**src/rtl/cpu_pkg.sv**
```systemverilog
// Shared CPU types and constants.
// Used by the fetch queue and its storage array.
package cpu_pkg;

  localparam int WORD_W   = 32;
  localparam int FQ_DEPTH = 4;

  localparam logic [WORD_W-1:0] BUBBLE_INSTR = 32'h0;

  typedef struct packed {
    logic [WORD_W-1:0] pc;
    logic [WORD_W-1:0] instr;
  } fq_entry_t;

endpackage

```
**src/rtl/fq_storage.sv**
```systemverilog
// Fetch queue entry array.
// One synchronous write port, one async read port, no reset.
module fq_storage
  import cpu_pkg::*;
#(
  parameter int DEPTH = FQ_DEPTH,
  parameter int WIDTH = WORD_W,
  parameter int AW    = $clog2(DEPTH)
) (
  input  logic               clk,
  input  logic               we,
  input  logic [AW-1:0]      waddr,
  input  logic [2*WIDTH-1:0] wdata,
  input  logic [AW-1:0]      raddr,
  output logic [2*WIDTH-1:0] rdata
);

  logic [2*WIDTH-1:0] mem [DEPTH];

  // write the pushed {pc, instr} pair
  always_ff @(posedge clk) begin
    if (we) begin
      mem[waddr] <= wdata;
    end
  end

  assign rdata = mem[raddr];

endmodule

```
**src/rtl/fetch_queue.sv**
```systemverilog
// Instruction prefetch queue between IF and ID.
// Decouples fetch from decode stalls; flushed on taken branch.
module fetch_queue
  import cpu_pkg::*;
#(
  parameter int DEPTH = FQ_DEPTH,
  parameter int WIDTH = WORD_W
) (
  input  logic                     clk,
  input  logic                     rst,
  input  logic                     flush,
  input  logic                     in_valid,
  input  logic [WIDTH-1:0]         in_pc,
  input  logic [WIDTH-1:0]         in_instr,
  output logic                     in_ready,
  output logic                     out_valid,
  output logic [WIDTH-1:0]         out_pc,
  output logic [WIDTH-1:0]         out_instr,
  input  logic                     out_ready,
  output logic [$clog2(DEPTH):0]   occupancy
);

  localparam int AW = $clog2(DEPTH);
  localparam int CW = AW + 1;

  logic [AW-1:0]      wr_ptr;
  logic [AW-1:0]      rd_ptr;
  logic [CW-1:0]      count;
  logic               push;
  logic               pop;
  logic [2*WIDTH-1:0] rd_data;

  assign in_ready  = (count != CW'(DEPTH));
  assign out_valid = (count != '0);
  assign push      = in_valid & in_ready & ~flush;
  assign pop       = out_valid & out_ready & ~flush;
  assign occupancy = count;

  fq_storage #(
    .DEPTH (DEPTH),
    .WIDTH (WIDTH),
    .AW    (AW)
  ) u_storage (
    .clk   (clk),
    .we    (push),
    .waddr (wr_ptr),
    .wdata ({in_pc, in_instr}),
    .raddr (rd_ptr),
    .rdata (rd_data)
  );

  // pointers and count; flush wins over push/pop
  always_ff @(posedge clk or negedge rst) begin
    if (!rst) begin
      wr_ptr <= '0;
      rd_ptr <= '0;
      count  <= '0;
    end else if (flush) begin
      wr_ptr <= '0;
      rd_ptr <= '0;
      count  <= '0;
    end else begin
      if (push) begin
        wr_ptr <= wr_ptr + 1'b1;
      end
      if (pop) begin
        rd_ptr <= rd_ptr + 1'b1;
      end
      count <= count + CW'(push) - CW'(pop);
    end
  end

  // head entry, or a bubble when empty
  always_comb begin
    out_pc    = '0;
    out_instr = WIDTH'(BUBBLE_INSTR);
    if (out_valid) begin
      out_pc    = rd_data[2*WIDTH-1:WIDTH];
      out_instr = rd_data[WIDTH-1:0];
    end
  end

  a_count_max: assert property (
    @(posedge clk) disable iff (!rst)
    count <= CW'(DEPTH)
  );

  a_valid_cnt: assert property (
    @(posedge clk) disable iff (!rst)
    out_valid == (count != '0)
  );

endmodule

```
**config.mk**
```make
export PLATFORM = asap7
export DESIGN_NAME = fetch_queue
export DESIGN_NICKNAME = d
export VERILOG_FILES = /design/src/rtl/cpu_pkg.sv /design/src/rtl/fq_storage.sv /design/src/rtl/fetch_queue.sv
export SDC_FILE = /design/constraint.sdc
export NUM_CORES = 1
export LEC_CHECK = 0
export BUFFER_PORTS_ARGS = -buffer_cell BUFx2_ASAP7_75t_R
export CAP_MARGIN = 40
export CELL_PAD_IN_SITES_DETAIL_PLACEMENT = 1
export CELL_PAD_IN_SITES_GLOBAL_PLACEMENT = 2
export CORE_MARGIN = 1
export CORE_UTILIZATION = 35
export CORNER = BC
export DETAILED_ROUTE_END_ITERATION = 10
export MAX_ROUTING_LAYER = M5
export PLACE_DENSITY = 0.77
export SYNTH_ARGS = -nofsm -noshare
export SYNTH_HDL_FRONTEND = slang
export SYNTH_SLANG_ARGS = --single-unit
```
**constraint.sdc**
```tcl
# times in ps, capacitances in fF
create_clock -name clk -period 670 [get_ports clk]
set_clock_uncertainty 5 [all_clocks]
set_input_delay 134 -clock clk [delete_from_list [all_inputs] [get_ports clk]]
set_output_delay 134 -clock clk [all_outputs]
set_load 2 [all_outputs]
```
==> impl_metrics.tcl, run 1 <==
set metrics [dict create \
    status "complete, no violations" \
    fillCellCount 2950 \
    fmax_mhz 1980 \
    cts-buffers-inserted 16 \
    final_nets 1525 \
    place_congestion 0.563 \
    postSynthAreaPerCell_um2 0.131 \
    synth_simple_gate_area_share 0.0745 \
    setup_total_negative_slack_ps 0 \
    final_max_slew_viol_count 0 \
    yosysWarnings 1 \
    async_flop_share 0.0266 \
    die_y_um 24.9 \
    netlist_area_um2 183 \
    power.density_nw_per_um2 16700 \
    synthAdderAreaFrac 0.00111 \
    drc 0 \
    wl_m4_um 230 \
    holdWs_ps 40.9 \
    area_share_of_the_largest_cell_type_after_synthesis 0.407 \
    htree_num_levels 1 \
    setup-violations-final 0 \
    number_of_library_cell_types_mapped_by_synthesis 24 \
    maximum_number_of_pins_on_one_net_before_global_route_repair 95 \
    num_antenna_cells 0 \
    finished_layout_cells 1632 \
    synth_top_cell_by_area "DFFHQNx1" \
    ir_worst_vdd_mv 3.18 \
    core_um2 518 \
    crit_required_ps 531 \
    drt-m2-wl_um 1860 \
    layout_worst_path_cycle_share 0.755 \
    drive_gt1_frac 0.279 \
    clkLatencyLatePin_ps 64 \
    fp-row-count 84 \
    power_w 0.00333 \
    final-hold-violation-count 0 \
    grt_first_pass_wirelength_um 6590 \
    wirelength_um 4350 \
    maxCapViolCount 0 \
    setup.worst_path.class "register to output port" \
    hpwlAfterDp_um 2580 \
    dp_cells 1603 \
    layout.cells.most_common "AO21x1" \
    worstPathCellList "BUFx6f > OA211x2 > OA21x2 > BUFx2" \
    cts.repair_timing.setup_buffer_count 0 \
    mostFrequentLayoutCells "AO21x1, DFFHQNx1, AOI21x1, BUFx2, INVx1" \
    ioPinCount 138 \
    p_leak_nw 112 \
    max_slew.worst_pin.slew_ps 247 \
    detailedRoute.firstPassIterationCount 4 \
    crit_path_max_fanout 94 \
    cts_root_buffer "BUFx8" \
    synth_comb_area_leader "compound AO/OA/AOI/OAI gates" \
    vias_per_cell 7.69 \
    via_count_of_the_first_global_routing_pass 11900 \
    synth-compound-area-share 0.404 \
    synth_xor_area_frac 0.00525 \
    synth.area.top_cells "DFFHQNx1, AOI21x1, AO21x1" \
    critPathCaptureType "output port" \
    timing.hold.worst.class "register to register" \
    setup_repair_after_global_routing_missed_its_margin "false" \
    wl_per_cell_um 2.66 \
    via_count 12600 \
    tritoncts "built" \
    worst_setup_path_start_kind "register" \
    syn-instance-count 1401 \
    m3_wl_post_dr_um 2110 \
    critical_path.max_stage_delay_ps 90 \
    ant_nets 0 \
    number_of_buffers_between_clock_root_and_the_deepest_sink 3 \
    cts_hold_buf 0 \
    areaGrowthSynthToFinish_pct 8.69 \
    critical-path-slowest-cell "DFFASRHQNx1" \
    die-area_um2 619 \
    maxSlewHeadroom 0.229 \
    cp.arrival_ps 367 \
    cts_num_sinks 263 \
    drt_iter0_markers 197 \
    yosysSeqAreaShare 0.422 \
    synth.ff_latch_count 263 \
    global_route.usage.total 0.110 \
    cts.clk_slew.worst_paths_ps 14 \
    overflow 0 \
    period_minus_slack_ps 506 \
    initial_utilization 0.354 \
    dieWidth_um 24.9 \
    cts-resized-gates 0 \
    place.port_buffers 137 \
    ys.flop_type "DFFHQNx1" \
]
-- logic make-up after synthesis --
logic type / Yosys count
other: 1
adders and majority gates: 1
xor gates and xnor gates: 6
buffers and inverters: 270
DFF: 263
and+or+nand+nor: 152
AOI/OAI and AO/OA: 708
-- sequential cells by signal, indices dropped and copies added, names as in the netlist --
register       count
wr_ptr             2
u_storage.mem    256
rd_ptr             2
occupancy          3
-- worst max-delay path, delay by kind of cell, from the launching register on --
| kind | cells | cell delay (ps) |
|---|---|---|
| flops | 1 | 90 |
| buf+inv | 2 | 55 |
| compound gates | 2 | 80 |
-- final timing paths --
check	startpoint	end	slack, ps	depth (start not counted)
max reg2reg	occupancy[0]	u_storage.mem[0][45]	331	5
min reg2reg	u_storage.mem[3][50]	u_storage.mem[3][50]	41	2
min in group asynchronous	rst	rd_ptr[0]	61	1
max	rd_ptr[0]	out_pc[31]	164	4
max in group asynchronous	rst	wr_ptr[0]	585	1
min	u_storage.mem[3][50]	u_storage.mem[3][50]	41	2
-- Yosys cell counts, types with 2 or more instances --
| cell type | n |
|---|---|
| AO21x1 | 257 |
| DFFHQNx1 | 256 |
| AOI21x1 | 254 |
| INVx1 | 135 |
| NAND2x1 | 132 |
| OA211x2 | 129 |
| BUFx2 | 79 |
| OA21x2 | 68 |
| BUFx3 | 46 |
| AND2x2 | 7 |
| BUFx6f | 7 |
| DFFASRHQNx1 | 7 |
| XNOR2x2 | 6 |
| NOR2x1 | 3 |
| OR3x1 | 3 |
| AND2x4 | 2 |
| BUFx4f | 2 |
| NOR3x1 | 2 |
-- final cells by class --
type                            instances  area [µm²]  area share
Clock buffer                           22        5.83      0.0293
Clock inverter                          5       0.612     0.00307
Inverter                              136        5.98      0.0300
Multi-Input combinational cell        867        89.2       0.448
Sequential cell                       263        77.3       0.388
Tap cell                              168        4.90      0.0246
Tie cell                                7       0.306     0.00154
Timing Repair Buffer                  164        15.1      0.0758
-- stage by stage --
step | utilization | setup slack, ps | area, µm²
final | 0.384 | 164 | 199
after global routing | 0.384 | 167 | 199
after CTS | 0.383 | 208 | 199
after detailed placement | 0.371 | 238 | 192
after global placement | 0.365 | 235 | 189
after floorplan | - | 308 | 184
-- layer usage --
metal,vias to the layer above,global-route usage,part of all wire
M2,7176,0.199,0.43
M6,0,-,0
M3,400,0.175,0.48
M7,-,-,0
M5,0,0.0192,0.034
M1,4882,-,-
M4,100,0.0159,0.053
-- power breakdown --
group	internal, W	switching (W)	total (W)
logic	0.000784	0.000684	0.00147
registers	0.00114	0.000259	0.00140
clock network	0.000246	0.000218	0.000463
total	0.00217	0.00116	0.00333
No activity file was read; power rests on OpenSTA's default activity.
==> inputs of run 2 (changes only) <==
Settings changed: ABC_AREA set to 1.
Clock period 670 ps to 495 ps, I/O delays scaled along.
==> run 2 against run 1 <==
Compared with the run above: non-clock buffer count grew 3; largest cell class unchanged; highest routed layer unchanged; utilization shrank 0.13 points; synthesized area shrank 4.6%.
==> impl_metrics.tcl, run 2 <==
set metrics [dict create \
    final_nets 1469 \
    via_count 11500 \
    cts_num_sinks 263 \
    core_um2 494 \
    final_max_slew_viol_count 0 \
    ys.flop_type "DFFHQNx1" \
    ys_top_cells_by_count "AO21x1, DFFHQNx1, NAND2x1, OA21x2, INVx1" \
    setup.worst_path.class "register to output port" \
    areaGrowthSynthToFinish_pct 8.24 \
    synth.ff_latch_count 263 \
    detailedRoute.firstPassIterationCount 3 \
    yosysSeqAreaShare 0.442 \
    period_minus_slack_ps 420 \
    place.port_buffers 137 \
    grt_first_pass_wirelength_um 5970 \
    global_route.usage.total 0.101 \
    netlist_area_um2 175 \
    die-area_um2 593 \
    setup_repair_after_global_routing_missed_its_margin "false" \
    num_antenna_cells 0 \
    layout.cells.most_common "AO21x1" \
    m3_wl_post_dr_um 1710 \
    drive_gt1_frac 0.244 \
    seqCellArea_um2 77.3 \
    synth_top_cell_by_area "DFFHQNx1" \
    largest_reg_flops 256 \
    initial_utilization 0.354 \
    ant_nets 0 \
    async_flop_share 0.0266 \
    ioPinCount 138 \
    multi_input_area_um2 82.5 \
    drt_iter0_markers 192 \
    finished_layout_cells 1573 \
    fmax_mhz 2380 \
    power.density_nw_per_um2 22000 \
    drc 0 \
    timing.hold.worst.class "input pin to asynchronous set/reset pin" \
    p_leak_nw 110 \
    dieWidth_um 24.3 \
    cp.arrival_ps 316 \
    htree_num_levels 1 \
    setup_total_negative_slack_ps 0 \
    critical-path-slowest-cell "DFFASRHQNx1" \
    synth.area.top_cells "DFFHQNx1, AO21x1, OA21x2" \
    via_count_of_the_first_global_routing_pass 11200 \
    vias_per_cell 7.34 \
    max_slew.worst_pin.slew_ps 163 \
    syn-instance-count 1319 \
    maxSlewHeadroom 0.491 \
    postSynthAreaPerCell_um2 0.133 \
    worstPathCellList "NAND2x2 > NOR2x2 > BUFx6f > AOI21x1 > BUFx2" \
    status "complete, no violations" \
    fillCellCount 2870 \
    maximum_number_of_pins_on_one_net_before_global_route_repair 77 \
    place_congestion 0.549 \
    cts_root_buffer "BUFx8" \
    cts_hold_buf 0 \
    yosysWarnings 1 \
    number_of_library_cell_types_mapped_by_synthesis 25 \
    dp_cells 1545 \
    crit_required_ps 391 \
    critical_path.max_stage_delay_ps 61 \
    cts-buffers-inserted 16 \
    cts.clk_slew.worst_paths_ps 14 \
    wl_m4_um 224 \
    cts-resized-gates 0 \
    critPathCaptureType "output port" \
    fp-row-count 82 \
    hpwlAfterDp_um 2450 \
    mostFrequentLayoutCells "AO21x1, DFFHQNx1, BUFx2, OA21x2, NAND2x1" \
    clkLatencyLatePin_ps 65 \
    number_of_buffers_between_clock_root_and_the_deepest_sink 3 \
    drt-m2-wl_um 1800 \
    crit_path_max_fanout 26 \
    setup-violations-final 0 \
    tritoncts "built" \
    wirelength_um 3830 \
    worst_setup_path_start_kind "register" \
    maxCapViolCount 0 \
    overflow 0 \
    yosysMostFrequentCell "AO21x1" \
    cts.repair_timing.setup_buffer_count 0 \
    wl_per_cell_um 2.43 \
    route.top_layer_used "M5" \
    max_flop_register "u_storage.mem" \
    layout_worst_path_cycle_share 0.849 \
    die_y_um 24.3 \
    ir_worst_vdd_mv 3.92 \
    final-hold-violation-count 0 \
    area_share_of_the_largest_cell_type_after_synthesis 0.427 \
]
## run 2: per-stage QoR
step	hold WS [ps]	setup slack [ps]	power [W]	utilization	area (µm²)
finish	24.8	74.9	0.00416	0.383	189
global route	22.4	65.3	0.00431	0.383	189
CTS	22.7	80.6	0.00420	0.383	189
detailed placement	38.4	152	0.00358	0.370	183
global placement	38.2	155	0.00355	0.366	181
floorplan	37.4	224	0.00327	-	175
## run 2: final cells by class
type                            count  area share
Inverter                           77      0.0183
Tap cell                          164      0.0253
Clock buffer                       27      0.0330
Sequential cell                   263       0.409
Timing Repair Buffer              167      0.0765
Clock inverter                      1    0.000540
Tie cell                            7     0.00162
Multi-Input combinational cell    867       0.436
## run 2: layer usage
layer | track usage | up-vias
M1 | - | 4580
M2 | 0.199 | 6471
M3 | 0.149 | 408
M4 | 0.0161 | 89
M5 | 0.0138 | 0
M6 | - | 0
M7 | - | -
## run 2: cell families after synthesis
family / synth area share
compound gates: 0.359
simple gates: 0.109
other cells: 0.000250
flops: 0.442
buf+inv: 0.0861
xor+xnor: 0.00275
fa+ha+maj: 0.00117
## run 2: critical path: cells and delay by family (launching register included)
kind / cells / cell delay, ps
AND/OR/NAND/NOR: 2 / 73
flip-flops: 1 / 61
buffers and inverters: 2 / 57
AO/OA/AOI/OAI: 1 / 24
## run 2: worst paths after layout
check,start,end,slack [ps],cells after the start
worst max register to register,occupancy[1],u_storage.mem[3][49],194,7
max in group asynchronous,rst,wr_ptr[1],445,1
worst min-delay path,rst,occupancy[2],25,1
worst min register to register,u_storage.mem[2][30],u_storage.mem[2][30],39,2
min in group clk,u_storage.mem[2][30],u_storage.mem[2][30],39,2
worst max-delay path,occupancy[1],out_instr[3],75,5
## run 2: power breakdown
part | switching (W) | internal, W
registers | 0.000258 | 0.00152
clock network | 0.000289 | 0.000343
logic | 0.000827 | 0.000926
==> inputs of run 3 (changes only) <==
Clock period 495 ps to 395 ps, I/O delays scaled along.
==> run 3 against run 2 <==
Compared with the run above: sequential share of layout area fell by 0.053 points; largest power group unchanged; combinational power increased by 26%; non-clock buffer count increased by 10; final cell count increased by 0.64%; clock-buffer cell count fell by 4; largest cell class unchanged; highest routed layer unchanged; sequential cell count is the same; critical path type unchanged.
==> impl_metrics.tcl, run 3 (same netlist as run 2, synthesis figures left out) <==
set metrics [dict create \
    via_count 11500 \
    p_seq_frac 0.428 \
    critical_path.max_stage_delay_ps 62 \
    crit_path_max_fanout 24 \
    initial_utilization 0.354 \
    hpwlAfterDp_um 2540 \
    largest_reg_flops 256 \
    layout_worst_path_cycle_share 0.957 \
    worst_path_dominant_cell_family "simple AND/OR/NAND/NOR gates" \
    fmax_mhz 2650 \
    cts-resized-gates 0 \
    layout.cells.most_common "AO21x1" \
    die_y_um 24.3 \
    setup-violations-final 0 \
    status "complete, no violations" \
    place_congestion 0.564 \
    period_minus_slack_ps 378 \
    ant_nets 0 \
    wirelength_um 3950 \
    detailedRoute.firstPassIterationCount 4 \
    wl_m4_um 200 \
    fp-row-count 82 \
    dieWidth_um 24.3 \
    max_slew.worst_pin.slew_ps 138 \
    vias_per_cell 7.29 \
    ir_worst_vdd_mv 4.74 \
    p_clk_frac 0.147 \
    via_count_of_the_first_global_routing_pass 11200 \
    switchingPower_w 0.00173 \
    m3_wl_post_dr_um 1770 \
    power.share.combinational 0.424 \
    switching_share 0.333 \
    cts_root_buffer "BUFx8" \
    cts.repair_timing.setup_buffer_count 0 \
    cts.clk_slew.worst_paths_ps 15 \
    drive_gt1_frac 0.249 \
    final-hold-violation-count 0 \
    global_route.usage.total 0.104 \
    number_of_buffers_between_clock_root_and_the_deepest_sink 3 \
    fillCellCount 2891 \
    die-area_um2 593 \
    core_um2 494 \
    place.port_buffers 137 \
    cp.arrival_ps 294 \
    worstPathCellList "NAND2x2 > NOR2x2 > BUFx3 > AOI21x1 > BUFx2" \
    overflow 0 \
    setup.worst_path.class "register to output port" \
    p_leak_nw 110 \
    maximum_number_of_pins_on_one_net_before_global_route_repair 101 \
    grt_first_pass_wirelength_um 6110 \
    cts_num_sinks 263 \
    p_int_w 0.00347 \
    crit_required_ps 311 \
    timing.critical_path.buf_inv 2 \
    htree_num_levels 1 \
    setup_total_negative_slack_ps 0 \
    critPathCaptureType "output port" \
    setup_repair_after_global_routing_missed_its_margin "false" \
    final_max_slew_viol_count 0 \
    maxSlewHeadroom 0.568 \
    timing.hold.worst.class "input pin to asynchronous set/reset pin" \
    drc 0 \
    cts-buffers-inserted 16 \
    holdWs_ps 5.39 \
    drt-m2-wl_um 1880 \
    worst_setup_path_start_kind "register" \
    power_w 0.00520 \
    cts_hold_buf 0 \
    tritoncts "built" \
    critical-path-slowest-cell "DFFASRHQNx1" \
    clkLatencyLatePin_ps 65 \
    wl_per_cell_um 2.49 \
    final_nets 1479 \
    maxCapViolCount 0 \
    max_flop_register "u_storage.mem" \
    num_antenna_cells 0 \
    power.density_nw_per_um2 27400 \
    drt_iter0_markers 191 \
    areaGrowthSynthToFinish_pct 8.38 \
    ioPinCount 138 \
    mostFrequentLayoutCells "AO21x1, DFFHQNx1, BUFx2, OA21x2, NAND2x1" \
]
[run 3: changes by cell type in the layout (fill, tap and decap cells not counted), sizes merged]
| cell | previous run | this run |
|---|---|---|
| INV | 78 | 82 |
| BUF | 194 | 200 |
[run 3: power by group through the flow]
stage          Clock [W]  Sequential, W  Combinational (W)
2_1_floorplan          0        0.00223            0.00186
3_3_place_gp           0        0.00226            0.00220
3_5_place_dp           0        0.00227            0.00222
4_1_cts         0.000778        0.00223            0.00223
5_1_grt         0.000805        0.00226            0.00232
6_report        0.000766        0.00223            0.00220
[run 3: final cells by class]
cell class | instances | area (µm²) | area share
clock buffers | 23 | 5.70 | 0.0301
clock inverters | 5 | 0.365 | 0.00192
inverters | 77 | 3.47 | 0.0183
multi-input cells | 867 | 82.5 | 0.435
flip-flops and latches | 263 | 77.3 | 0.408
well taps | 164 | 4.78 | 0.0252
tie cells | 7 | 0.306 | 0.00162
repair buffers | 177 | 15.0 | 0.0792
[run 3: worst register-to-register path, stage delays in order (launching register included)]
cell	delay (ps)
DFFASRHQNx1	62
NAND2x2	18
OAI21x1	34
INVx4	15
NAND2x2	53
BUFx6f	39
OA21x2	41
[run 3: routing by layer]
| metal | GRT usage | share of wire | vias to the layer above |
|---|---|---|---|
| M2 | 0.207 | 0.48 | 6507 |
| M6 | - | 0 | 0 |
| M3 | 0.153 | 0.45 | 356 |
| M4 | 0.0167 | 0.051 | 82 |
| M7 | - | 0 | - |
| M5 | 0.0128 | 0.025 | 0 |
| M1 | - | - | 4600 |
[run 3: path summary, 6_finish.rpt]
check / from / cells past startpoint / end / slack (ps)
max: occupancy[1] / 5 / out_instr[31] / 17
max in group asynchronous: rst / 1 / rd_ptr[0] / 364
min: rst / 1 / occupancy[2] / 5
max reg2reg: occupancy[1] / 6 / u_storage.mem[3][34] / 117
min reg2reg: u_storage.mem[2][19] / 2 / u_storage.mem[2][19] / 39
min in group clk: in_instr[5] / 3 / u_storage.mem[2][5] / 23
[run 3: stage by stage]
step	instances	utilization	worst slack [ps]	area, µm²
finish	1583	0.384	17.1	189
global route	1583	0.384	2.93	189
CTS	1583	0.384	17.5	189
detailed placement	1555	0.371	88.4	183
global placement	1552	0.369	93.8	182
floorplan	1325	-	144	175
